This design was run with modified .lib files in place of the original ASAP7 PDK's. Gate delays, capacitances and power were changed (see the excerpt below), so these are not the results of the original ASAP7. The PDK's .lef, .gds and wire RC files are unchanged.

--- config.mk ---
export PLATFORM = asap7
export DESIGN_NAME = mult_seq_n
export DESIGN_NICKNAME = d
export VERILOG_FILES = /design/src/rtl/mult_pkg.sv /design/src/rtl/mult_addsub.sv /design/src/rtl/mult_seq_n.sv
export SDC_FILE = /design/constraint.sdc
export NUM_CORES = 1
export LEC_CHECK = 0
export BUFFER_PORTS_ARGS = -buffer_cell BUFx4_ASAP7_75t_R
export CELL_PAD_IN_SITES_DETAIL_PLACEMENT = 1
export CELL_PAD_IN_SITES_GLOBAL_PLACEMENT = 1
export CORE_MARGIN = 2.5
export CORE_UTILIZATION = 46
export CORNER = WC
export CTS_CLUSTER_DIAMETER = 50
export CTS_CLUSTER_SIZE = 24
export DETAILED_ROUTE_END_ITERATION = 10
export PLACE_DENSITY = 0.83
export SYNTH_ARGS = -nofsm -noshare
export SYNTH_HDL_FRONTEND = slang
export SYNTH_SLANG_ARGS = --single-unit
export WC_NLDM_LIB_FILES = /design/modified/asap7sc7p5t_AO_RVT_SS_nldm_211120.lib /design/modified/asap7sc7p5t_INVBUF_RVT_SS_nldm_220122.lib /design/modified/asap7sc7p5t_OA_RVT_SS_nldm_211120.lib /design/modified/asap7sc7p5t_SIMPLE_RVT_SS_nldm_211120.lib /design/modified/asap7sc7p5t_SEQ_RVT_SS_nldm_220123.lib
--- constraint.sdc ---
# times in ps, capacitances in fF
create_clock -name Clk -period 860 [get_ports Clk]
set_input_delay 86 -clock Clk [delete_from_list [all_inputs] [get_ports Clk]]
set_output_delay 86 -clock Clk [all_outputs]
set_load 0.5 [all_outputs]
--- src/rtl/mult_pkg.sv ---
// Shared state encoding for the sequential shift-add multiplier.
package mult_pkg;

  localparam logic [1:0] ST_IDLE_ENC  = 2'd0;
  localparam logic [1:0] ST_ADD_ENC   = 2'd1;
  localparam logic [1:0] ST_SHIFT_ENC = 2'd2;
  localparam logic [1:0] ST_DONE_ENC  = 2'd3;

  typedef enum logic [1:0] {
    ST_IDLE  = ST_IDLE_ENC,
    ST_ADD   = ST_ADD_ENC,
    ST_SHIFT = ST_SHIFT_ENC,
    ST_DONE  = ST_DONE_ENC
  } mult_state_t;

endpackage

--- src/rtl/mult_addsub.sv ---
// (WIDTH+1)-bit adder/subtractor; operands are sign- or zero-extended by one bit.
module mult_addsub #(
  parameter int WIDTH = 8
) (
  input  logic [WIDTH-1:0] a,
  input  logic [WIDTH-1:0] s,
  input  logic             sub,
  input  logic             sign_ext,
  output logic [WIDTH:0]   sum
);

  logic [WIDTH:0] a_ext;
  logic [WIDTH:0] s_ext;

  assign a_ext = {sign_ext & a[WIDTH-1], a};
  assign s_ext = {sign_ext & s[WIDTH-1], s};
  assign sum   = sub ? (a_ext - s_ext) : (a_ext + s_ext);

endmodule

--- src/rtl/mult_seq_n.sv ---
// Sequential shift-add multiplier: product accumulates in {A,B}, X extends A.
// One ADD/SHIFT pair per multiplier bit; the last step subtracts in signed mode.
module mult_seq_n
  import mult_pkg::*;
#(
  parameter int WIDTH = 8
) (
  input  logic             Clk,
  input  logic             Reset_n,
  input  logic             ClearA_LoadB,
  input  logic             Run,
  input  logic             Signed_Mode,
  input  logic [WIDTH-1:0] Switches,
  output logic [WIDTH-1:0] Aval,
  output logic [WIDTH-1:0] Bval,
  output logic             X,
  output logic             Busy,
  output logic             Done,
  output logic [1:0]       State_Dbg
);

  localparam int CNT_W = $clog2(WIDTH);
  localparam logic [CNT_W-1:0] CNT_LAST = CNT_W'(WIDTH - 1);

  mult_state_t      state_q, state_d;
  logic [WIDTH-1:0] a_q, a_d;
  logic [WIDTH-1:0] b_q, b_d;
  logic [WIDTH-1:0] s_q, s_d;
  logic             x_q, x_d;
  logic             mode_q, mode_d;
  logic [CNT_W-1:0] cnt_q, cnt_d;
  logic [WIDTH:0]   sum;
  logic             last_step;

  assign last_step = (cnt_q == CNT_LAST);

  // The sign bit of the multiplier has negative weight, hence subtract on the final step.
  mult_addsub #(.WIDTH(WIDTH)) u_addsub (
    .a        (a_q),
    .s        (s_q),
    .sub      (mode_q & last_step),
    .sign_ext (mode_q),
    .sum      (sum)
  );

  always_comb begin
    state_d = state_q;
    a_d     = a_q;
    b_d     = b_q;
    s_d     = s_q;
    x_d     = x_q;
    mode_d  = mode_q;
    cnt_d   = cnt_q;
    case (state_q)
      ST_IDLE: begin
        if (ClearA_LoadB) begin
          a_d = '0;
          x_d = 1'b0;
          b_d = Switches;
        end else if (Run) begin
          a_d     = '0;
          x_d     = 1'b0;
          s_d     = Switches;
          mode_d  = Signed_Mode;
          cnt_d   = '0;
          state_d = ST_ADD;
        end
      end
      ST_ADD: begin
        if (b_q[0]) begin
          {x_d, a_d} = sum;
        end
        state_d = ST_SHIFT;
      end
      ST_SHIFT: begin
        // Unsigned mode lets the carry in X drop into A and refills X with zero.
        x_d = mode_q & x_q;
        a_d = {x_q, a_q[WIDTH-1:1]};
        b_d = {a_q[0], b_q[WIDTH-1:1]};
        if (last_step) begin
          state_d = ST_DONE;
        end else begin
          cnt_d   = cnt_q + CNT_W'(1);
          state_d = ST_ADD;
        end
      end
      ST_DONE: begin
        if (!Run) begin
          state_d = ST_IDLE;
        end
      end
      default: state_d = ST_IDLE;
    endcase
  end

  always_ff @(posedge Clk or negedge Reset_n) begin
    if (!Reset_n) begin
      state_q <= ST_IDLE;
      a_q     <= '0;
      b_q     <= '0;
      s_q     <= '0;
      x_q     <= 1'b0;
      mode_q  <= 1'b0;
      cnt_q   <= '0;
    end else begin
      state_q <= state_d;
      a_q     <= a_d;
      b_q     <= b_d;
      s_q     <= s_d;
      x_q     <= x_d;
      mode_q  <= mode_d;
      cnt_q   <= cnt_d;
    end
  end

  assign Aval      = a_q;
  assign Bval      = b_q;
  assign X         = x_q;
  assign Busy      = (state_q == ST_ADD) || (state_q == ST_SHIFT);
  assign Done      = (state_q == ST_DONE);
  assign State_Dbg = state_q;

endmodule

--- asap7_excerpts/config.mk ---
# From asap7/config.mk (excerpt)
# The design's config.mk overrides what is set with ?=.
export DONT_USE_CELLS          = *x1p*_ASAP7* *xp*_ASAP7*
export DONT_USE_CELLS          += SDF* ICG*
export MIN_ROUTING_LAYER       ?= M2
export MIN_CLK_ROUTING_LAYER   ?= M4
export MAX_ROUTING_LAYER       ?= M7
--- asap7_excerpts/tech.lef ---
# From asap7/lef/asap7_tech_1x_201209.lef (excerpt)
LAYER M2
  TYPE ROUTING ;
  DIRECTION HORIZONTAL ;
  WIDTH 0.018 ;
  PITCH 0.045 0.036 ;
END M2
LAYER M3
  TYPE ROUTING ;
  DIRECTION VERTICAL ;
  PITCH 0.036 ;
  WIDTH 0.018 ;
END M3
LAYER M4
  TYPE ROUTING ;
  DIRECTION HORIZONTAL ;
  PITCH 0.048 ;
  WIDTH 0.024 ;
END M4
LAYER M5
  TYPE ROUTING ;
  DIRECTION VERTICAL ;
  PITCH 0.048 ;
  WIDTH 0.024 ;
END M5
LAYER M6
  TYPE ROUTING ;
  DIRECTION HORIZONTAL ;
  PITCH 0.064 ;
  WIDTH 0.032 ;
END M6
LAYER M7
  TYPE ROUTING ;
  DIRECTION VERTICAL ;
  PITCH 0.064 ;
  WIDTH 0.032 ;
  TYPE ROUTING ;
  DIRECTION VERTICAL ;
END M7
# From asap7/lef/asap7sc7p5t_28_R_1x_220121a.lef (excerpt)
SITE asap7sc7p5t
  CLASS CORE ;
  SIZE 0.054 BY 0.270 ;
END asap7sc7p5t
--- asap7_excerpts/setRC.tcl ---
# From asap7/setRC.tcl (excerpt)
# kohm/um and fF/um, for estimates until the routed wires are extracted.
set_layer_rc -layer M2 -resistance 4.62311E-02 -capacitance 1.84542E-01
set_layer_rc -layer M3 -resistance 3.63251E-02 -capacitance 1.53955E-01
set_layer_rc -layer M4 -resistance 2.03083E-02 -capacitance 1.89434E-01
set_layer_rc -layer M5 -resistance 1.93005E-02 -capacitance 1.71593E-01
set_layer_rc -layer M6 -resistance 1.18619E-02 -capacitance 1.76146E-01
set_layer_rc -layer M7 -resistance 1.25311E-02 -capacitance 1.47030E-01
set_wire_rc -signal -resistance 3.23151E-02 -capacitance 1.73323E-01
set_wire_rc -clock -resistance 5.13971E-02 -capacitance 1.44549E-01
--- asap7_excerpts/modified/cells.lib ---
/* modified .lib (not the original values) */
/* Excerpt of the modified library that the flow read. It holds, for a selection of cell families,
   the type with the most instances after synthesis (run 1). Some cells of the worst setup path
   after synthesis (run 1) are included. Delay tables are given for some arcs of that path, cut to
   the rows and columns near its slews and loads. Of an arc's conditions, only those that set its
   delay on the path are kept. The other tables are samples, cut to their first index points. Units
   and nominal conditions, the same in each file, are given once. Everything else is left out. */
/* /design/modified/asap7sc7p5t_AO_RVT_SS_nldm_211120.lib (modified) */
library (asap7sc7p5t_AO_RVT_SS_nldm_211120) {
  delay_model : table_lookup;
  capacitive_load_unit (1,ff);
  leakage_power_unit : "1pW";
  time_unit : "1ps";
  voltage_unit : "1V";
  nom_voltage : 0.63;
  lu_table_template (delay_template_7x7_x1) {
    variable_1 : input_net_transition;
    variable_2 : total_output_net_capacitance;
  }
  power_lut_template (power_template_7x7_x1) {
    variable_1 : input_transition_time;
    variable_2 : total_output_net_capacitance;
  }
  cell (AO21x1_ASAP7_75t_R) {
    area : 0.08748;
    leakage_power () {
      value : 2090.2;
    }
    pin (Y) {
      direction : output;
      function : "(A1 * A2) + (B)";
      timing () {
        related_pin : "A1";
        timing_sense : positive_unate;
        timing_type : combinational;
        cell_rise (delay_template_7x7_x1) {
          index_1 ("5, 10");
          index_2 ("0.72, 1.44");
          values ( \
            "17.9072, 21.7177", \
            "18.8236, 22.6364" \
          );
        }
      }
      internal_power () {
        related_pin : "B";
        when : "(!A1 * !A2)";
        rise_power (power_template_7x7_x1) {
          index_1 ("5, 10, 20");
          index_2 ("0.72, 1.44, 2.88");
          values ( \
            "0.0511918, 0.0528711, 0.0541545", \
            "0.0497089, 0.0514532, 0.0528579", \
            "0.0469825, 0.0485259, 0.0502735" \
          );
        }
      }
    }
    pin (A1) {
      direction : input;
      capacitance : 0.499071;
    }
    pin (A2) {
      direction : input;
      capacitance : 0.512404;
    }
    pin (B) {
      direction : input;
      capacitance : 0.513267;
    }
  }
}
/* /design/modified/asap7sc7p5t_INVBUF_RVT_SS_nldm_220122.lib (modified) */
library (asap7sc7p5t_INVBUF_RVT_SS_nldm_211120) {
  lu_table_template (delay_template_7x7_x1) {
    variable_1 : input_net_transition;
    variable_2 : total_output_net_capacitance;
  }
  power_lut_template (power_template_7x7_x1) {
    variable_1 : input_transition_time;
    variable_2 : total_output_net_capacitance;
  }
  cell (BUFx2_ASAP7_75t_R) {
    area : 0.0729;
    leakage_power () {
      value : 2791.13;
    }
    pin (Y) {
      direction : output;
      function : "A";
    }
    pin (A) {
      direction : input;
      capacitance : 0.450785;
    }
  }
  cell (BUFx6f_ASAP7_75t_R) {
    area : 0.1458;
    pin (Y) {
      direction : output;
      function : "A";
      timing () {
        related_pin : "A";
        timing_sense : positive_unate;
        timing_type : combinational;
        cell_fall (delay_template_7x7_x1) {
          index_1 ("20, 40");
          index_2 ("2.88, 5.76");
          values ( \
            "39.7553, 44.4256", \
            "49.2505, 53.9528" \
          );
        }
      }
    }
    pin (A) {
      direction : input;
      capacitance : 0.996124;
    }
  }
  cell (INVx1_ASAP7_75t_R) {
    area : 0.04374;
    leakage_power () {
      value : 1569.89;
    }
    pin (Y) {
      direction : output;
      function : "!A";
      timing () {
        related_pin : "A";
        timing_sense : negative_unate;
        timing_type : combinational;
        cell_fall (delay_template_7x7_x1) {
          index_1 ("80, 160");
          index_2 ("0.72, 1.44, 2.88, 5.76");
          values ( \
            "22.7711, 30.3196, 41.3861, 57.6634", \
            "30.8143, 41.2376, 56.4869, 79.5919" \
          );
        }
      }
      internal_power () {
        related_pin : "A";
        rise_power (power_template_7x7_x1) {
          index_1 ("5, 10");
          index_2 ("0.72, 1.44, 2.88");
          values ( \
            "0.0584858, 0.0593887, 0.0600305", \
            "0.0568139, 0.0581009, 0.0588574" \
          );
        }
      }
    }
    pin (A) {
      direction : input;
      capacitance : 0.497739;
    }
  }
}
/* /design/modified/asap7sc7p5t_OA_RVT_SS_nldm_211120.lib (modified) */
library (asap7sc7p5t_OA_RVT_SS_nldm_211120) {
  lu_table_template (delay_template_7x7_x1) {
    variable_1 : input_net_transition;
    variable_2 : total_output_net_capacitance;
  }
  cell (OA211x2_ASAP7_75t_R) {
    area : 0.11664;
    pin (Y) {
      direction : output;
      function : "(A1 * B * C) + (A2 * B * C)";
      timing () {
        related_pin : "C";
        timing_sense : positive_unate;
        timing_type : combinational;
        when : "(A1 * A2 * B)";
        cell_fall (delay_template_7x7_x1) {
          index_1 ("20, 40");
          index_2 ("1.44, 2.88");
          values ( \
            "74.7172, 82.5194", \
            "83.9215, 91.6799" \
          );
        }
      }
    }
    pin (A1) {
      direction : input;
      capacitance : 0.420842;
    }
    pin (A2) {
      direction : input;
      capacitance : 0.447705;
    }
    pin (B) {
      direction : input;
      capacitance : 0.339396;
    }
    pin (C) {
      direction : input;
      capacitance : 0.348895;
    }
  }
  cell (OA21x2_ASAP7_75t_R) {
    area : 0.10206;
    leakage_power () {
      value : 3069.69;
    }
    pin (Y) {
      direction : output;
      function : "(A1 * B) + (A2 * B)";
    }
    pin (A1) {
      direction : input;
      capacitance : 0.477095;
    }
    pin (A2) {
      direction : input;
      capacitance : 0.504919;
    }
    pin (B) {
      direction : input;
      capacitance : 0.494395;
    }
  }
}
/* /design/modified/asap7sc7p5t_SIMPLE_RVT_SS_nldm_211120.lib (modified) */
library (asap7sc7p5t_SIMPLE_RVT_SS_nldm_211120) {
  lu_table_template (delay_template_7x7_x1) {
    variable_1 : input_net_transition;
    variable_2 : total_output_net_capacitance;
  }
  cell (AND2x2_ASAP7_75t_R) {
    area : 0.08748;
    leakage_power () {
      value : 3478.03;
    }
    pin (Y) {
      direction : output;
      function : "(A * B)";
      timing () {
        related_pin : "B";
        timing_sense : positive_unate;
        timing_type : combinational;
        cell_fall (delay_template_7x7_x1) {
          index_1 ("20, 40");
          index_2 ("1.44, 2.88, 5.76");
          values ( \
            "43.8212, 49.9322, 60.304", \
            "53.1827, 59.1819, 69.436" \
          );
        }
      }
    }
    pin (A) {
      direction : input;
      capacitance : 0.54147;
    }
    pin (B) {
      direction : input;
      capacitance : 0.593369;
    }
  }
  cell (FAx1_ASAP7_75t_R) {
    area : 0.20412;
    pin (CON) {
      direction : output;
      function : "(!A * !B) + (!A * !CI) + (!B * !CI)";
      timing () {
        related_pin : "CI";
        timing_sense : negative_unate;
        timing_type : combinational;
        when : "(!A * B)";
        cell_rise (delay_template_7x7_x1) {
          index_1 ("40, 80");
          index_2 ("0.72, 1.44");
          values ( \
            "49.2251, 61.3272", \
            "63.2088, 77.5836" \
          );
        }
      }
    }
    pin (SN) {
      direction : output;
      function : "(A * B * !CI) + (A * !B * CI) + (!A * B * CI) + (!A * !B * !CI)";
    }
    pin (A) {
      direction : input;
      capacitance : 1.63098;
    }
    pin (B) {
      direction : input;
      capacitance : 1.78458;
    }
    pin (CI) {
      direction : input;
      capacitance : 1.35422;
    }
  }
  cell (MAJx2_ASAP7_75t_R) {
    area : 0.13122;
    leakage_power () {
      value : 7291.66;
    }
    pin (Y) {
      direction : output;
      function : "(A * B) + (A * C) + (B * C)";
    }
    pin (A) {
      direction : input;
      capacitance : 0.539204;
    }
    pin (B) {
      direction : input;
      capacitance : 1.01484;
    }
    pin (C) {
      direction : input;
      capacitance : 0.856142;
    }
  }
  cell (NAND2x1_ASAP7_75t_R) {
    area : 0.08748;
    leakage_power () {
      value : 1509.45;
    }
    pin (Y) {
      direction : output;
      function : "(!A) + (!B)";
      timing () {
        related_pin : "A";
        timing_sense : negative_unate;
        timing_type : combinational;
        cell_rise (delay_template_7x7_x1) {
          index_1 ("5, 10");
          index_2 ("0.72, 1.44, 2.88");
          values ( \
            "11.3222, 14.9123, 21.9412", \
            "12.5658, 16.1867, 23.2448" \
          );
        }
      }
    }
    pin (A) {
      direction : input;
      capacitance : 1.03589;
    }
    pin (B) {
      direction : input;
      capacitance : 1.03538;
    }
  }
  cell (NOR2x1_ASAP7_75t_R) {
    area : 0.08748;
    leakage_power () {
      value : 1677.14;
    }
    pin (Y) {
      direction : output;
      function : "(!A * !B)";
      timing () {
        related_pin : "A";
        timing_sense : negative_unate;
        timing_type : combinational;
        cell_rise (delay_template_7x7_x1) {
          index_1 ("5, 10, 20");
          index_2 ("0.72, 1.44");
          values ( \
            "19.662, 26.2187", \
            "21.9633, 28.5686", \
            "25.9471, 32.6017" \
          );
        }
      }
    }
    pin (A) {
      direction : input;
      capacitance : 0.836782;
    }
    pin (B) {
      direction : input;
      capacitance : 0.850532;
    }
  }
  cell (OR3x1_ASAP7_75t_R) {
    area : 0.08748;
    leakage_power () {
      value : 3028.38;
    }
    pin (Y) {
      direction : output;
      function : "(A) + (B) + (C)";
      timing () {
        related_pin : "A";
        timing_sense : positive_unate;
        timing_type : combinational;
        cell_fall (delay_template_7x7_x1) {
          index_1 ("10, 20, 40");
          index_2 ("0.72, 1.44");
          values ( \
            "31.5799, 35.8351", \
            "33.2846, 37.5388", \
            "37.5532, 41.781" \
          );
        }
      }
    }
    pin (A) {
      direction : input;
      capacitance : 0.549179;
    }
    pin (B) {
      direction : input;
      capacitance : 0.510903;
    }
    pin (C) {
      direction : input;
      capacitance : 0.511424;
    }
  }
  cell (TIEHIx1_ASAP7_75t_R) {
    area : 0.04374;
    leakage_power () {
      value : 2.48274;
    }
    pin (H) {
      direction : output;
      function : "1";
    }
  }
  cell (XNOR2x2_ASAP7_75t_R) {
    area : 0.16038;
    leakage_power () {
      value : 5772.73;
    }
    pin (Y) {
      direction : output;
      function : "(A * B) + (!A * !B)";
      timing () {
        related_pin : "B";
        timing_sense : positive_unate;
        timing_type : combinational;
        when : "A";
        cell_fall (delay_template_7x7_x1) {
          index_1 ("5, 10, 20, 40");
          index_2 ("1.44, 2.88");
          values ( \
            "38.2615, 43.5918", \
            "39.4556, 44.7887", \
            "41.6768, 47.0225", \
            "46.1117, 51.4392" \
          );
        }
      }
    }
    pin (A) {
      direction : input;
      capacitance : 0.748819;
    }
    pin (B) {
      direction : input;
      capacitance : 0.712797;
    }
  }
}
/* /design/modified/asap7sc7p5t_SEQ_RVT_SS_nldm_220123.lib (modified) */
library (asap7sc7p5t_SEQ_RVT_SS_nldm_220123) {
  lu_table_template (delay_template_7x7) {
    variable_1 : input_net_transition;
    variable_2 : total_output_net_capacitance;
  }
  power_lut_template (passive_power_template_7x1) {
    variable_1 : input_transition_time;
  }
  cell (DFFASRHQNx1_ASAP7_75t_R) {
    area : 0.37908;
    leakage_power () {
      value : 6567.2;
    }
    pin (QN) {
      direction : output;
      function : "IQN";
      timing () {
        related_pin : "CLK";
        timing_sense : non_unate;
        timing_type : rising_edge;
        cell_fall (delay_template_7x7) {
          index_1 ("5, 10");
          index_2 ("0.72, 1.44, 2.88");
          values ( \
            "66.6866, 74.4497, 86.232", \
            "68.2072, 75.9878, 87.7725" \
          );
        }
      }
    }
    pin (CLK) {
      direction : input;
      capacitance : 0.512099;
      internal_power () {
        when : "(!D * !RESETN * !SETN * !QN)";
        rise_power (passive_power_template_7x1) {
          index_1 ("5, 10");
          values ( \
            "0.165569, 0.164343" \
          );
        }
      }
    }
    pin (D) {
      direction : input;
      capacitance : 0.622817;
    }
    pin (RESETN) {
      direction : input;
      capacitance : 0.830749;
    }
    pin (SETN) {
      direction : input;
      capacitance : 1.21116;
    }
    ff (IQN,IQNN) {
      clear : "!SETN";
      clocked_on : "CLK";
      next_state : "!D";
      preset : "!RESETN";
    }
  }
}
# results with the modified .lib
### Word level (Yosys, flattened, before mapping)

Index checks and enable logic that the tools add are counted.

* flip-flop bits (word level): 31
* input bits: 13

* $add $sub $neg: 3
* equal/unequal tests: 11
* mux-type cells: 20
* bitwise operators: 5
* reductions and logical operators: 9

Operators by type and width (number)
* $mux W8: 4
* $pmux W8 S3: 1
* $pmux W8 S2: 1
* $ne A2 B2 Y1 const B: 6
* $add A9 B9 Y9: 1
* $mux W3: 3
* $mux W9: 1
* $reduce_and A3 Y1: 3
* $sub A9 B9 Y9: 1
* $mux W2: 4
* $pmux W2 S4: 1
* $pmux W3 S2: 1
* $and A1 B1 Y1: 4
* $eq A2 B2 Y1 const B: 2
* $reduce_and A4 Y1: 1
* $add A3 B1 Y3 const B: 1
* $eq A3 B3 Y1 const B: 1
* $mux W1: 3
* $ne A3 B3 Y1 const B: 1
* $pmux W1 S3: 1
* $reduce_bool A3 Y1: 1
* $eq A2 B1 Y1 const B: 1
* $logic_not A2 Y1: 1
* $reduce_and A2 Y1: 1
* other kinds (3): 3

### Depth between registers and ports, before layout

Gate-level depths: netlist (run 1).

* depth after elaboration: 5
* mapped depth: 13

### Hierarchy

Synthesis (run 1) repeated with hierarchy kept, for this count alone.

* cells, all modules: 244
* area, all modules: 34.161 sq um

Modules (own cells, without submodules)
* mult_seq_n: instances 1, cells an instance 167, area an instance 24.626 sq um
* mult_addsub: instances 1, cells an instance 77, area an instance 9.535 sq um

### Worst setup path after synthesis (run 1)

OpenSTA, ideal clock, no wires.

* kind: register -> register
* start: reg cnt_q[1]
* end: reg a_q[7] (netlist: Aval[7])
* library setup time: 10.0 ps
* data arrival time: 710.8 ps
* data required time: 850.0 ps
* slack: 139.2 ps
* cell stages (with the launch flop): 14
* path buffers: 1
* period minus slack after synthesis: 720.8 ps
* path through: DFFASRHQNx1 > BUFx6f > OR4x1 > AND2x2 > XNOR2x2 > FAx1 > INVx1 > FAx1 > INVx1 > MAJx2 > MAJx2 > OA211x2 > OA22x2 > OR3x1

* longest elaborated chain between the ends: 5

Ends and longest elaborated chain
* start: declaration: RTL line mult_seq_n.sv:31 `logic [CNT_W-1:0] cnt_q, cnt_d;`
* start signal: assignment: RTL line mult_seq_n.sv:112 `cnt_q <= cnt_d;`
* $eq A3 B3 Y1: RTL line mult_seq_n.sv:35 `assign last_step = (cnt_q == CNT_LAST);`
* $and A1 B1 Y1: RTL line mult_seq_n.sv:41 `.sub (mode_q & last_step),`
* $mux W9: RTL line mult_addsub.sv:17 `assign sum = sub ? (a_ext - s_ext) : (a_ext + s_ext);`
* $mux W8: RTL line mult_seq_n.sv:70 `if (b_q[0]) begin`
* $pmux W8 S3: RTL line mult_seq_n.sv:54 `case (state_q)`
* end signal: assignment: RTL line mult_seq_n.sv:99 `a_q <= '0;`
* end signal: assignment: RTL line mult_seq_n.sv:107 `a_q <= a_d;`
* end: declaration: RTL line mult_seq_n.sv:26 `logic [WIDTH-1:0] a_q, a_d;`

No other way between the ends. The select of a mux whose other input is x is not followed.
A chain may end at the register's enable or synchronous reset.

### Final worst setup path (run 1)

* start: reg cnt_q[0]
* end: reg a_q[7] (netlist: Aval[7])

Same word-level chain as after synthesis.

### The excerpt's cells in the synthesized netlist (run 1)

Cells by type
* INVx1: number 34, total area 1.487 sq um
* DFFASRHQNx1: number 31, total area 11.751 sq um
* AO21x1: number 24, total area 2.100 sq um
* NAND2x1: number 17, total area 1.487 sq um
* BUFx2: number 13, total area 0.948 sq um
* OA21x2: number 12, total area 1.225 sq um
* NOR2x1: number 11, total area 0.962 sq um
* OA211x2: number 9, total area 1.050 sq um
* AND2x2: number 8, total area 0.700 sq um
* XNOR2x2: number 7, total area 1.123 sq um
* OR3x1: number 7, total area 0.612 sq um
* MAJx2: number 3, total area 0.394 sq um
* FAx1: number 2, total area 0.408 sq um
* BUFx6f: number 2, total area 0.292 sq um
* TIEHIx1: number 1, total area 0.044 sq um
* other types (21): number 58, total area 7.567 sq um
* total: number 239, total area 32.149 sq um

### Worst setup path after synthesis (run 1), arc by arc

OpenSTA, ideal clock, no wires.

* kind: register -> register
* clock arrival at the launching flip-flop: 0.0 ps

Arcs
* DFFASRHQNx1: pins CLK -> QN, edges rise -> fall, input slew 0.0 ps, fanout 1, output load 1.00 fF, arc delay 68.1 ps
* BUFx6f: pins A -> Y, edges fall -> fall, input slew 32.2 ps, fanout 6, output load 4.19 fF, arc delay 47.7 ps
* OR4x1: pins C -> Y, edges fall -> fall, input slew 20.5 ps, fanout 3, output load 1.61 fF, arc delay 51.0 ps
* AND2x2: pins B -> Y, edges fall -> fall, input slew 24.8 ps, fanout 1, output load 0.64 fF, arc delay 42.7 ps
* XNOR2x2: pins B -> Y, edges fall -> fall, input slew 15.3 ps, fanout 1, output load 1.78 fF, arc delay 41.9 ps
* FAx1: pins B -> CON, edges fall -> rise, input slew 20.4 ps, fanout 2, output load 1.53 fF, arc delay 59.6 ps
* INVx1: pins A -> Y, edges rise -> fall, input slew 100.4 ps, fanout 2, output load 1.95 fF, arc delay 37.4 ps
* FAx1: pins CI -> CON, edges fall -> rise, input slew 40.3 ps, fanout 2, output load 1.25 fF, arc delay 58.2 ps
* INVx1: pins A -> Y, edges rise -> fall, input slew 92.2 ps, fanout 1, output load 1.01 fF, arc delay 27.3 ps
* MAJx2: pins B -> Y, edges fall -> fall, input slew 29.4 ps, fanout 1, output load 0.85 fF, arc delay 62.0 ps
* MAJx2: pins C -> Y, edges fall -> fall, input slew 21.2 ps, fanout 2, output load 1.08 fF, arc delay 57.5 ps
* OA211x2: pins C -> Y, edges fall -> fall, input slew 23.3 ps, fanout 2, output load 1.27 fF, arc delay 75.3 ps
* OA22x2: pins A1 -> Y, edges fall -> fall, input slew 29.3 ps, fanout 1, output load 0.55 fF, arc delay 49.9 ps
* OR3x1: pins A -> Y, edges fall -> fall, input slew 17.8 ps, fanout 1, output load 0.62 fF, arc delay 32.3 ps

* data arrival time: 710.8 ps
* data required time: 850.0 ps
* slack: 139.2 ps

# results with the modified .lib
==> summary.md, run 1 <==
| Metric | Value |
|---|---|
| Status | finished, final reports clean |
| Placer Congestion | 0.546 |
| Prevailing post-synth register cell | DFFASRHQNx1 |
| Gr ovfl total | 0 |
| Achievable frequency | 1340 MHz |
| Slew Limit Fails | 0 |
| PortBufs | 33 |
| Syn Inst Count | 239 |
| Synth async-reset ratio | 100% |
| Placed cell count | 348 |
| Vias per std cell | 6.58 |
| Area leader, netlist | DFFASRHQNx1 |
| Synth warn | 1 |
| Fillers | 505 |
| Die Area | 178 um^2 |
| Initial Utilization | 47.7% |
| TritonCTS clock tree | built |
| Number of clock sinks | 31 |
| Setup violators final | 0 |
| Inserted Diodes | 0 |
| Fin worst setup slack | 112 ps |
| CP Max Fanout | 7 |
| Routed len/inst | 2.00 um |
| Top cells by count, synth | INVx1, DFFASRHQNx1, AO21x1 |
| Final Cycle Share | 87.0% |
| RSZ-0062 raised after global routing | false |
| M4 wire len | 66 um |
| CTS Buf Count | 5 |
| NumNets Final | 317 |
| Post-route ant nets | 0 |
| Power Density | 6300 nW/um^2 |
| Worst slack at placement | 127 ps |
| Count of final hold-check violations | 0 |
| Final Non-Filler Cells | 363 |
| Final core utilization | 57.7% |
| Most frequent cell after synthesis | INVx1 |
| Final TNS setup | 0 ps |
| Crit. End Element | flip-flop |
| Crit path DAT | 864 ps |
| First-pass GRT wire length | 1.16 mm |
| Crit path kind | reg2reg |
| LEAKAGE | 568 nW |
| DP Wirelength | 549 um |
| Register bit total from synthesis | 31 |
| Post-Route WL | 727 um |
| CTS resizes | 0 |
| Mapped Avg Cell Area | 0.135 um^2 |
| M2 wire length | 275 um |
| I/O pin total | 34 |
| Starting DRC count in detailed routing | 95 |
| Multi-input logic area | 17.6 um^2 |
| Area Growth Syn to Fin | 21.0% |
| CTS Buffer Depth | 2 |
| Rows | 30 |
| Peak VDD IR | 1.11 mV |
| Clk_skew | 12.8 ps |
| Top post-synthesis cells by area | DFFASRHQNx1, AO21x1, INVx1, NAND2x1, OA21x2 |
| Skew-Pair Late Insertion Delay | 118 ps |
| Vias in the first global route | 2274 |
| M3 WL | 361 um |
| Vias post-DR | 2388 |
| Max_cap viols | 0 |
| Slew @ Worst Pin | 188 ps |
| GRT Total Usage | 4.99% |
| Share of layout cells above drive strength 1 | 34.0% |
| Cell variety after synth | 36 |
| Cell Area, Synth | 32.1 um^2 |
| # H-tree levels | 2 |
| Cts hold-fix bufs | 0 |
| Slew HR | 41.3% |
| Critical path startpoint category | flip-flop |
| DIE HEIGHT | 13.4 um |
| Reg clk slew, reported paths | 90 ps |
| Hold Path Class | in2reg |
| Post-CTS Setup Repair Bufs | 0 |
| Core area | 67.4 um^2 |
| Critical Path RT | 977 ps |
| Root Driver | BUFx2 |
| Crit path time final | 748 ps |
| Pre-Repair DR Iteration Count | 3 |
| Synth top area share | 36.6% |
| Storage cell area | 11.8 um^2 |
| Largest net degree at the start of global routing | 32 |
| Sequential fraction of the synthesis area | 36.6% |
| Post-route DRC | 0 |
| Die X | 13.4 um |
[through the flow]
step / hold WS, ps / total power, mW / area (um^2)
after floorplan: 62.6 / 0.195 / 33.5
after global placement: 65.6 / 0.222 / 37.4
after detailed placement: 66.3 / 0.224 / 37.4
after CTS: 2.54 / 0.246 / 38.4
after global routing: 1.02 / 0.258 / 38.9
final: 10.2 / 0.245 / 38.9
[where the power goes]
part,internal [mW],switching (mW),leakage (nW)
combinational,0.0704,0.0858,426
sequential,0.0443,0.0232,121
clock,0.00507,0.0156,21.6
[critical path, cell delays in order, from the launching register on]
cell,delay (ps)
DFFASRHQNx1,123
OR4x1,59
AND2x2,44
XNOR2x2,42
FAx1,62
INVx1,39
FAx1,63
INVx1,29
MAJx2,63
MAJx2,61
OA211x2,78
OA22x2,50
OR3x1,33
[cell type report]
class | count | area share (%)
Multi-Input combinational cell | 158 | 45.3
Tap cell | 60 | 4.50
Inverter | 34 | 3.82
Clock inverter | 3 | 1.50
Timing Repair Buffer | 41 | 10.2
Sequential cell | 31 | 30.2
Tie cell | 31 | 3.49
Clock buffer | 5 | 0.937
[sequential cells by signal, summed over array words and instances (netlist names)]
register and cells:
Aval 8, mode_q 1, s_q 8, Bval 8
X 1, State_Dbg 2, cnt_q 3
[per-layer routing]
layer	global-route usage (%)	share of wire (%)
M7	0	0
M6	0	0
M5	1.54	3.3
M4	2.26	9.1
M3	9.73	50
M2	10.7	38
[final timing paths]
| check | to | slack [ps] | depth (start not counted) | startpoint |
|---|---|---|---|---|
| worst max-delay path | Aval[7] | 112 | 12 | cnt_q[0] |
| worst max register to register | Aval[7] | 112 | 12 | cnt_q[0] |
| min in group asynchronous | Aval[6] | 11 | 1 | Reset_n |
| worst min-delay path | s_q[5] | 10 | 2 | Switches[5] |
| worst min register to register | Bval[0] | 64 | 1 | Bval[0] |
| max in group asynchronous | Aval[2] | 792 | 1 | Reset_n |
[cells by family after synthesis]
logic type | count (synthesis) | synth area share [%]
AO/OA/AOI/OAI | 77 | 27.8
XOR/XNOR | 13 | 6.58
adder cells (fa/ha/maj) | 5 | 2.49
buffers and inverters | 49 | 8.48
flip-flops | 31 | 36.6
other | 1 | 0.136
AND/OR/NAND/NOR | 63 | 18.0
[cells in the final DEF, fill, tap and decap left out, types with 3 or more instances in the layout]
| cell | netlist | routed |
|---|---|---|
| OA211x2 | 9 | 9 |
| AOI21x1 | 10 | 10 |
| OR3x1 | 7 | 7 |
| AO221x1 | 3 | 3 |
| MAJx2 | 3 | 3 |
| BUFx2 | 13 | 12 |
| AO21x1 | 24 | 24 |
| XNOR2x2 | 7 | 7 |
| OR2x2 | 4 | 4 |
| AND2x2 | 8 | 8 |
| INVx1 | 34 | 34 |
| NAND2x1 | 17 | 17 |
| AND4x1 | 4 | 4 |
| AO32x1 | 5 | 5 |
| AND3x1 | 7 | 7 |
| DFFASRHQNx1 | 31 | 31 |
| TIEHIx1 | 1 | 31 |
| OAI21x1 | 3 | 3 |
| NOR2x1 | 11 | 11 |
| BUFx4 | 0 | 33 |
| OA21x2 | 12 | 12 |
| XOR2x2 | 4 | 4 |
(Power assumes the default switching activity.)
==> run 2, diff against run 1 <==
CORE_UTILIZATION = 47   (was 46)
PLACE_DENSITY = 0.84   (was 0.83)
SYNTH_HIERARCHICAL = 1   (was not set)
SYNTH_MINIMUM_KEEP_SIZE = 0   (was not set)
# results with the modified .lib
==> summary.md, run 2 <==
| Metric | Value |
|---|---|
| Status | finished, final reports clean |
| DP Wirelength | 539 um (-1.7%) |
| Crit path DAT | 863 ps (-2 ps) |
| M2 wire length | 252 um (-8.4%) |
| DIE HEIGHT | 13.5 um (+1.2%) |
| RSZ-0062 raised after global routing | false |
| TritonCTS clock tree | built |
| Most frequent cell after synthesis | INVx1 |
| Vias per std cell | 6.45 (-1.9%) |
| First-pass GRT wire length | 1.09 mm (-5.7%) |
| Area Growth Syn to Fin | 16.8% |
| Synth async-reset ratio | 100% (unchanged) |
| GRT Total Usage | 4.66% (-0.33 points) |
| Grt peak-use layer | M2 |
| PortBufs | 33 (unchanged) |
| Final Cycle Share | 90.4% (+3.4 points) |
| Sequential fraction of the synthesis area | 34.4% (-2.2 points) |
| Crit path time final | 777 ps (+29.6 ps) |
| Net Sw Frac | 48.2% (-2.7 points) |
| Syn Inst Count | 244 (+2.1%) |
| Total power | 279 uW (+14%) |
| Starting DRC count in detailed routing | 78 (-18%) |
| Critical path startpoint category | flip-flop |
| Top cells by count, synth | INVx1, DFFASRHQNx1, AO21x1 |
| Slew HR | 26.9% (-14 points) |
| Post-route DRC | 0 (unchanged) |
| Psw | 135 uW (+8.1%) |
| Mapped Avg Cell Area | 0.140 um^2 (+4.1%) |
| Top post-synthesis cells by area | DFFASRHQNx1, XNOR2x2, AO21x1, INVx1, AOI221x1 |
| Crit path launch | cnt_q[0] |
| NumNets Final | 316 (-0.32%) |
| Prevailing post-synth register cell | DFFASRHQNx1 |
| Achievable frequency | 1290 MHz (-3.8%) |
| Internal power | 144 uW (+20%) |
| CP Max Fanout | 6 (-1) |
| Post-route ant nets | 0 (unchanged) |
| GRT M3 Usage | 9.11% (-0.62 points) |
| Commonest cells after routing, fill and taps aside | INVx1, BUFx4, DFFASRHQNx1, TIEHIx1, AO21x1 |
| Rows | 30 (unchanged) |
| Inserted Diodes | 0 (unchanged) |
| Clock share of power | 8.3% (-0.2 points) |
| Worst R2R Start | cnt_q[0] |
| Initial Utilization | 49.7% (+2.0 points) |
| GR M2 Demand/Resource | 9.58% (-1.2 points) |
| I/O pin total | 34 (unchanged) |
| Vias post-DR | 2335 (-2.2%) |
| # H-tree levels | 2 (unchanged) |
| Placer Congestion | 0.531 (-2.7%) |
| GR Util M4 | 2.36% (+0.099 points) |
| Final TNS setup | 0 ps (unchanged) |
| Worst Path Buf+Inv | 4 (+2) |
| Skew-Pair Late Insertion Delay | 113 ps (-5 ps) |
| Max incr delay on CP | 112 ps (-11 ps) |
| Slew Limit Fails | 0 (unchanged) |
| Cell variety after synth | 44 (+22%) |
| Cell Area, Synth | 34.2 um^2 (+6.3%) |
| Synth top area share | 34.4% (-2.2 points) |
| Die X | 13.5 um (+1.2%) |
| Area leader, netlist | DFFASRHQNx1 |
| Slowest library cell on the worst path | DFFASRHQNx1 |
| Pre-Repair DR Iteration Count | 4 (+1) |
| Core area | 68.7 um^2 (+1.9%) |
| M3 WL | 339 um (-6.1%) |
| CTS resizes | 0 (unchanged) |
| Cts hold-fix bufs | 0 (unchanged) |
| CTS Buffer Depth | 2 (unchanged) |
| Crit. End Element | flip-flop |
| Share of power burned in registers | 23.1% (-4.5 points) |
| Hold wc startpoint | Signed_Mode |
| Commonest non-fill, non-tap cell in the layout | INVx1 |
| Final core utilization | 58.1% (+0.36 points) |
| Root Driver | BUFx2 |
| Combinational power share | 68.6% (+4.7 points) |
| M4 wire len | 73 um (+11%) |
| Reg clk slew, reported paths | 74 ps (-16 ps) |
| Peak VDD IR | 1.65 mV (+49%) |
| Share of layout cells above drive strength 1 | 35.1% (+1.1 points) |
| CP Cell Sequence | OR4x1 > INVx1 > INVx1 > AND2x2 > XNOR2x2 > FAx1 > INVx1 > FAx1 > INVx1 > MAJx2 > MAJx2 > MAJx2 > MAJx2 > XNOR2x1 > AOI221x1 > AOI21x1 |
| Hold Path Class | in2reg |
| Count of final hold-check violations | 0 (unchanged) |
| Power Density | 7000 nW/um^2 (+11%) |
| Post-Route WL | 692 um (-4.8%) |
| Slew @ Worst Pin | 234 ps (+46.3 ps) |
| Number of clock sinks | 31 (unchanged) |
| Die Area | 183 um^2 (+2.5%) |
| Gr ovfl total | 0 (unchanged) |
| CTS Buf Count | 5 (unchanged) |
| Synth warn | 33 (+32) |
| Critical Path RT | 945 ps (-31 ps) |
| Top delay family on crit path | adder cells |
| Clk_skew | 12.3 ps (-0.533 ps) |
| Routed len/inst | 1.91 um (-4.6%) |
| Post-CTS Setup Repair Bufs | 0 (unchanged) |
| LEAKAGE | 579 nW (+2.0%) |
| Vias in the first global route | 2137 (-6.0%) |
| Setup violators final | 0 (unchanged) |
| Max_cap viols | 0 (unchanged) |
| Register bit total from synthesis | 31 (unchanged) |
| Crit path kind | reg2reg |
| Largest net degree at the start of global routing | 32 (unchanged) |
==> run 2: changes by cell type after synthesis, sizes merged, moves of 4 or more <==
cell    previous run  this run
AO221              3         8
AO32               5         1
AOI221             0         8
INV               34        45
NAND2             17         1
NOR2              11        17
OA211              9         5
XNOR2              9        14
==> run 2: cells by family after synthesis <==
family,Yosys count,share of synthesized area [%]
DFF,31,34.4
buffers and inverters,59,10.8
and+or+nand+nor,53,15.7
AOI/OAI and AO/OA,74,27.0
adders and majority gates,8,3.50
other,1,0.128
xor gates and xnor gates,18,8.49
==> run 2: path summary, 6_finish.rpt <==
| kind | to | slack (ps) | depth (start not counted) |
|---|---|---|---|
| max | Aval[7] | 83 | 16 |
| min | mode_q | 14 | 2 |
| max reg2reg | Aval[7] | 83 | 16 |
| min reg2reg | Aval[5] | 62 | 1 |
| max in group asynchronous | Aval[3] | 791 | 1 |
| min in group asynchronous | Bval[4] | 16 | 1 |
==> run 2: cell type report <==
cell class	instances	area, um^2
Timing Repair Buffer	34	3.46
Fill cell	495	28.8
Tie cell	31	1.36
Sequential cell	31	11.8
Inverter	45	2.00
Multi-Input combinational cell	153	18.7
Tap cell	60	1.75
Clock inverter	1	0.117
Clock buffer	7	0.773
==> run 2: routing by layer <==
layer  part of all wire (%)  vias up
M4                       11       29
M2                       36     1299
M3                       49      109
M6                        0        0
M5                      3.9        0
M1                        -      898
M7                        0        -
==> run 2: power groups by stage <==
stage          clock, mW  combinational (mW)  sequential, mW
2_1_floorplan          0               0.170          0.0588
3_3_place_gp           0               0.191          0.0650
3_5_place_dp           0               0.193          0.0658
4_1_cts           0.0234               0.194          0.0650
5_1_grt           0.0248               0.204          0.0665
6_report          0.0232               0.192          0.0647
==> run 2: metrics by stage <==
| step | cells | setup WS (ps) | area (um^2) | hold WS, ps |
|---|---|---|---|---|
| 3_3_place_gp | 354 | 104 | 39.0 | 64.5 |
| 6_report | 362 | 82.6 | 39.9 | 14.4 |
| 5_1_grt | 362 | 49.6 | 39.9 | 0.456 |
| 2_1_floorplan | 274 | 86.9 | 35.5 | 62.6 |
| 4_1_cts | 362 | 80.9 | 39.9 | 10.2 |
| 3_5_place_dp | 354 | 95.1 | 39.0 | 65.8 |
==> run 3, diff against run 2 <==
CORE_UTILIZATION = 48   (was 47)
CTS_BUF_LIST = BUFx4_ASAP7_75t_R   (was not set)
PLACE_DENSITY = 0.85   (was 0.84)
# results with the modified .lib
==> summary.md, run 3 (synthesis gave the netlist of run 2 again) <==
| Metric | Value |
|---|---|
| Status | finished, final reports clean |
| Die X | 13.4 um (-0.66%) |
| Peak VDD IR | 1.56 mV (-5.0%) |
| Rows | 30 (unchanged) |
| Slew HR | 23.0% (-3.9 points) |
| Commonest cells after routing, fill and taps aside | INVx1, BUFx4, DFFASRHQNx1, TIEHIx1, AO21x1 |
| Setup violators final | 0 (unchanged) |
| Post-route ant nets | 0 (unchanged) |
| CP Max Fanout | 6 (unchanged) |
| Vias per std cell | 6.46 (+0.21%) |
| Post-route DRC | 0 (unchanged) |
| CTS resizes | 0 (unchanged) |
| Critical path startpoint category | flip-flop |
| CTS Buffer Depth | 2 (unchanged) |
| # H-tree levels | 2 (unchanged) |
| Routed len/inst | 1.95 um (+1.9%) |
| Clk_skew | 8.31 ps (-3.96 ps) |
| Storage cell area | 11.8 um^2 (unchanged) |
| WHS | 16.3 ps (+1.91 ps) |
| R2R setup slack | 87 ps (+5 ps) |
| Fin worst setup slack | 87.3 ps (+4.70 ps) |
| Multi-input logic area | 18.7 um^2 (unchanged) |
| Starting DRC count in detailed routing | 58 (-26%) |
| Share of layout cells above drive strength 1 | 35.1% (unchanged) |
| Area Growth Syn to Fin | 16.3% |
| Crit path kind | reg2reg |
| Core area | 67.8 um^2 (-1.3%) |
| Worst hold stages | 2 (unchanged) |
| Hold endpoint | s_q[1] |
| TritonCTS clock tree | built |
| CTS Buf Count | 5 (unchanged) |
| Slew @ Worst Pin | 246 ps (+12.4 ps) |
| Commonest non-fill, non-tap cell in the layout | INVx1 |
| Crit path DAT | 862 ps (about the same) |
| Post-CTS Setup Repair Bufs | 0 (unchanged) |
| Slew Limit Fails | 0 (unchanged) |
| NumNets Final | 316 (unchanged) |
| Crit path time final | 773 ps (-4.70 ps) |
| Die Area | 181 um^2 (-1.3%) |
| Reg clk slew, reported paths | 51 ps (-23 ps) |
| Hold Path Class | in2reg |
| DIE HEIGHT | 13.4 um (-0.66%) |
| Final Cycle Share | 89.8% (-0.55 points) |
| Count of final hold-check violations | 0 (unchanged) |
| DP Wirelength | 548 um (+1.7%) |
| Power Density | 7020 nW/um^2 (+0.17%) |
| Post-Route WL | 705 um (+1.9%) |
| PortBufs | 33 (unchanged) |
| Final TNS setup | 0 ps (unchanged) |
| Cts hold-fix bufs | 0 (unchanged) |
| Skew-Pair Late Insertion Delay | 115 ps (about the same) |
| Worst R2R Start | cnt_q[0] |
| Vias in the first global route | 2358 (+10%) |
| First-pass GRT wire length | 1.17 mm (+6.9%) |
| Largest net degree at the start of global routing | 32 (unchanged) |
| GRT Total Usage | 4.93% (+0.27 points) |
| Worst slack at placement | 88.1 ps (-7.03 ps) |
| Hold wc startpoint | Switches[1] |
| RSZ-0062 raised after global routing | false |
| I/O pin total | 34 (unchanged) |
| Final Non-Filler Cells | 362 (unchanged) |
| Critical Path RT | 949 ps (+4 ps) |
| Crit path launch | cnt_q[0] |
| Placed cell count | 354 (unchanged) |
| Placer Congestion | 0.540 (+1.7%) |
| Fillers | 503 (+1.6%) |
| Vias post-DR | 2340 (+0.21%) |
| R2R cell count | 16 (unchanged) |
| Root Driver | BUFx4 |
| Pre-Repair DR Iteration Count | 4 (unchanged) |
| Gr ovfl total | 0 (unchanged) |
| LEAKAGE | 575 nW (-0.72%) |
| Max_cap viols | 0 (unchanged) |
| Inserted Diodes | 0 (unchanged) |
| Crit. End Element | flip-flop |
| Initial Utilization | 50.4% (+0.64 points) |
| Achievable frequency | 1290 MHz (+0.61%) |
| R2R Path End | Aval[7] |
| Number of clock sinks | 31 (unchanged) |
==> run 3: power breakdown <==
group	switching (mW)	internal, mW
sequential	0.0193	0.0456
clock	0.0140	0.00682
combinational	0.104	0.0888
total	0.137	0.141
==> run 3: area by class of cell <==
cell class	instances	share of cell area (%)
clock inverters	3	0.587
tie cells	31	3.41
well taps	60	4.40
multi-input cells	153	47.0
clock buffers	5	1.28
inverters	45	5.03
flip-flops and latches	31	29.6
repair buffers	34	8.69
==> run 3: worst max-delay path: stages (launching register included) <==
cell	delay, ps
DFFASRHQNx1	105
OR4x1	50
INVx1	15
INVx1	22
AND2x2	46
XNOR2x2	43
FAx1	44
INVx1	38
FAx1	65
INVx1	23
MAJx2	55
MAJx2	62
MAJx2	60
MAJx2	59
XNOR2x1	22
AOI221x1	22
AOI21x1	19
==> run 3: routing by layer <==
metal  vias up  track usage, %  share of wire [%]  routed length [um]
M4          17            3.10                 12                  83
M5           0            1.34                2.8                  20
M6           0               0                  0                   0
M1         897               -                  -                   -
M2        1318            9.68                 36                 253
M3         108            9.89                 49                 348
M7           -               0                  0                   0
==> run 3: how the worst max path moves through the flow <==
stage	endpoint	slack, ps	cells after the start
detailed placement	Aval[7]	88	16
finish	Aval[7]	87	16
floorplan	Aval[7]	87	17
global placement	Aval[7]	106	16
CTS	Aval[7]	83	16
global route	Aval[7]	58	16
==> run 3: per-stage QoR <==
step | utilization, % | total power, mW | instance area [um^2]
global placement | 57.5 | 0.255 | 39.0
CTS | 58.6 | 0.281 | 39.7
finish | 58.6 | 0.279 | 39.7
floorplan | - | 0.229 | 35.5
global route | 58.6 | 0.296 | 39.7
detailed placement | 57.5 | 0.260 | 39.0
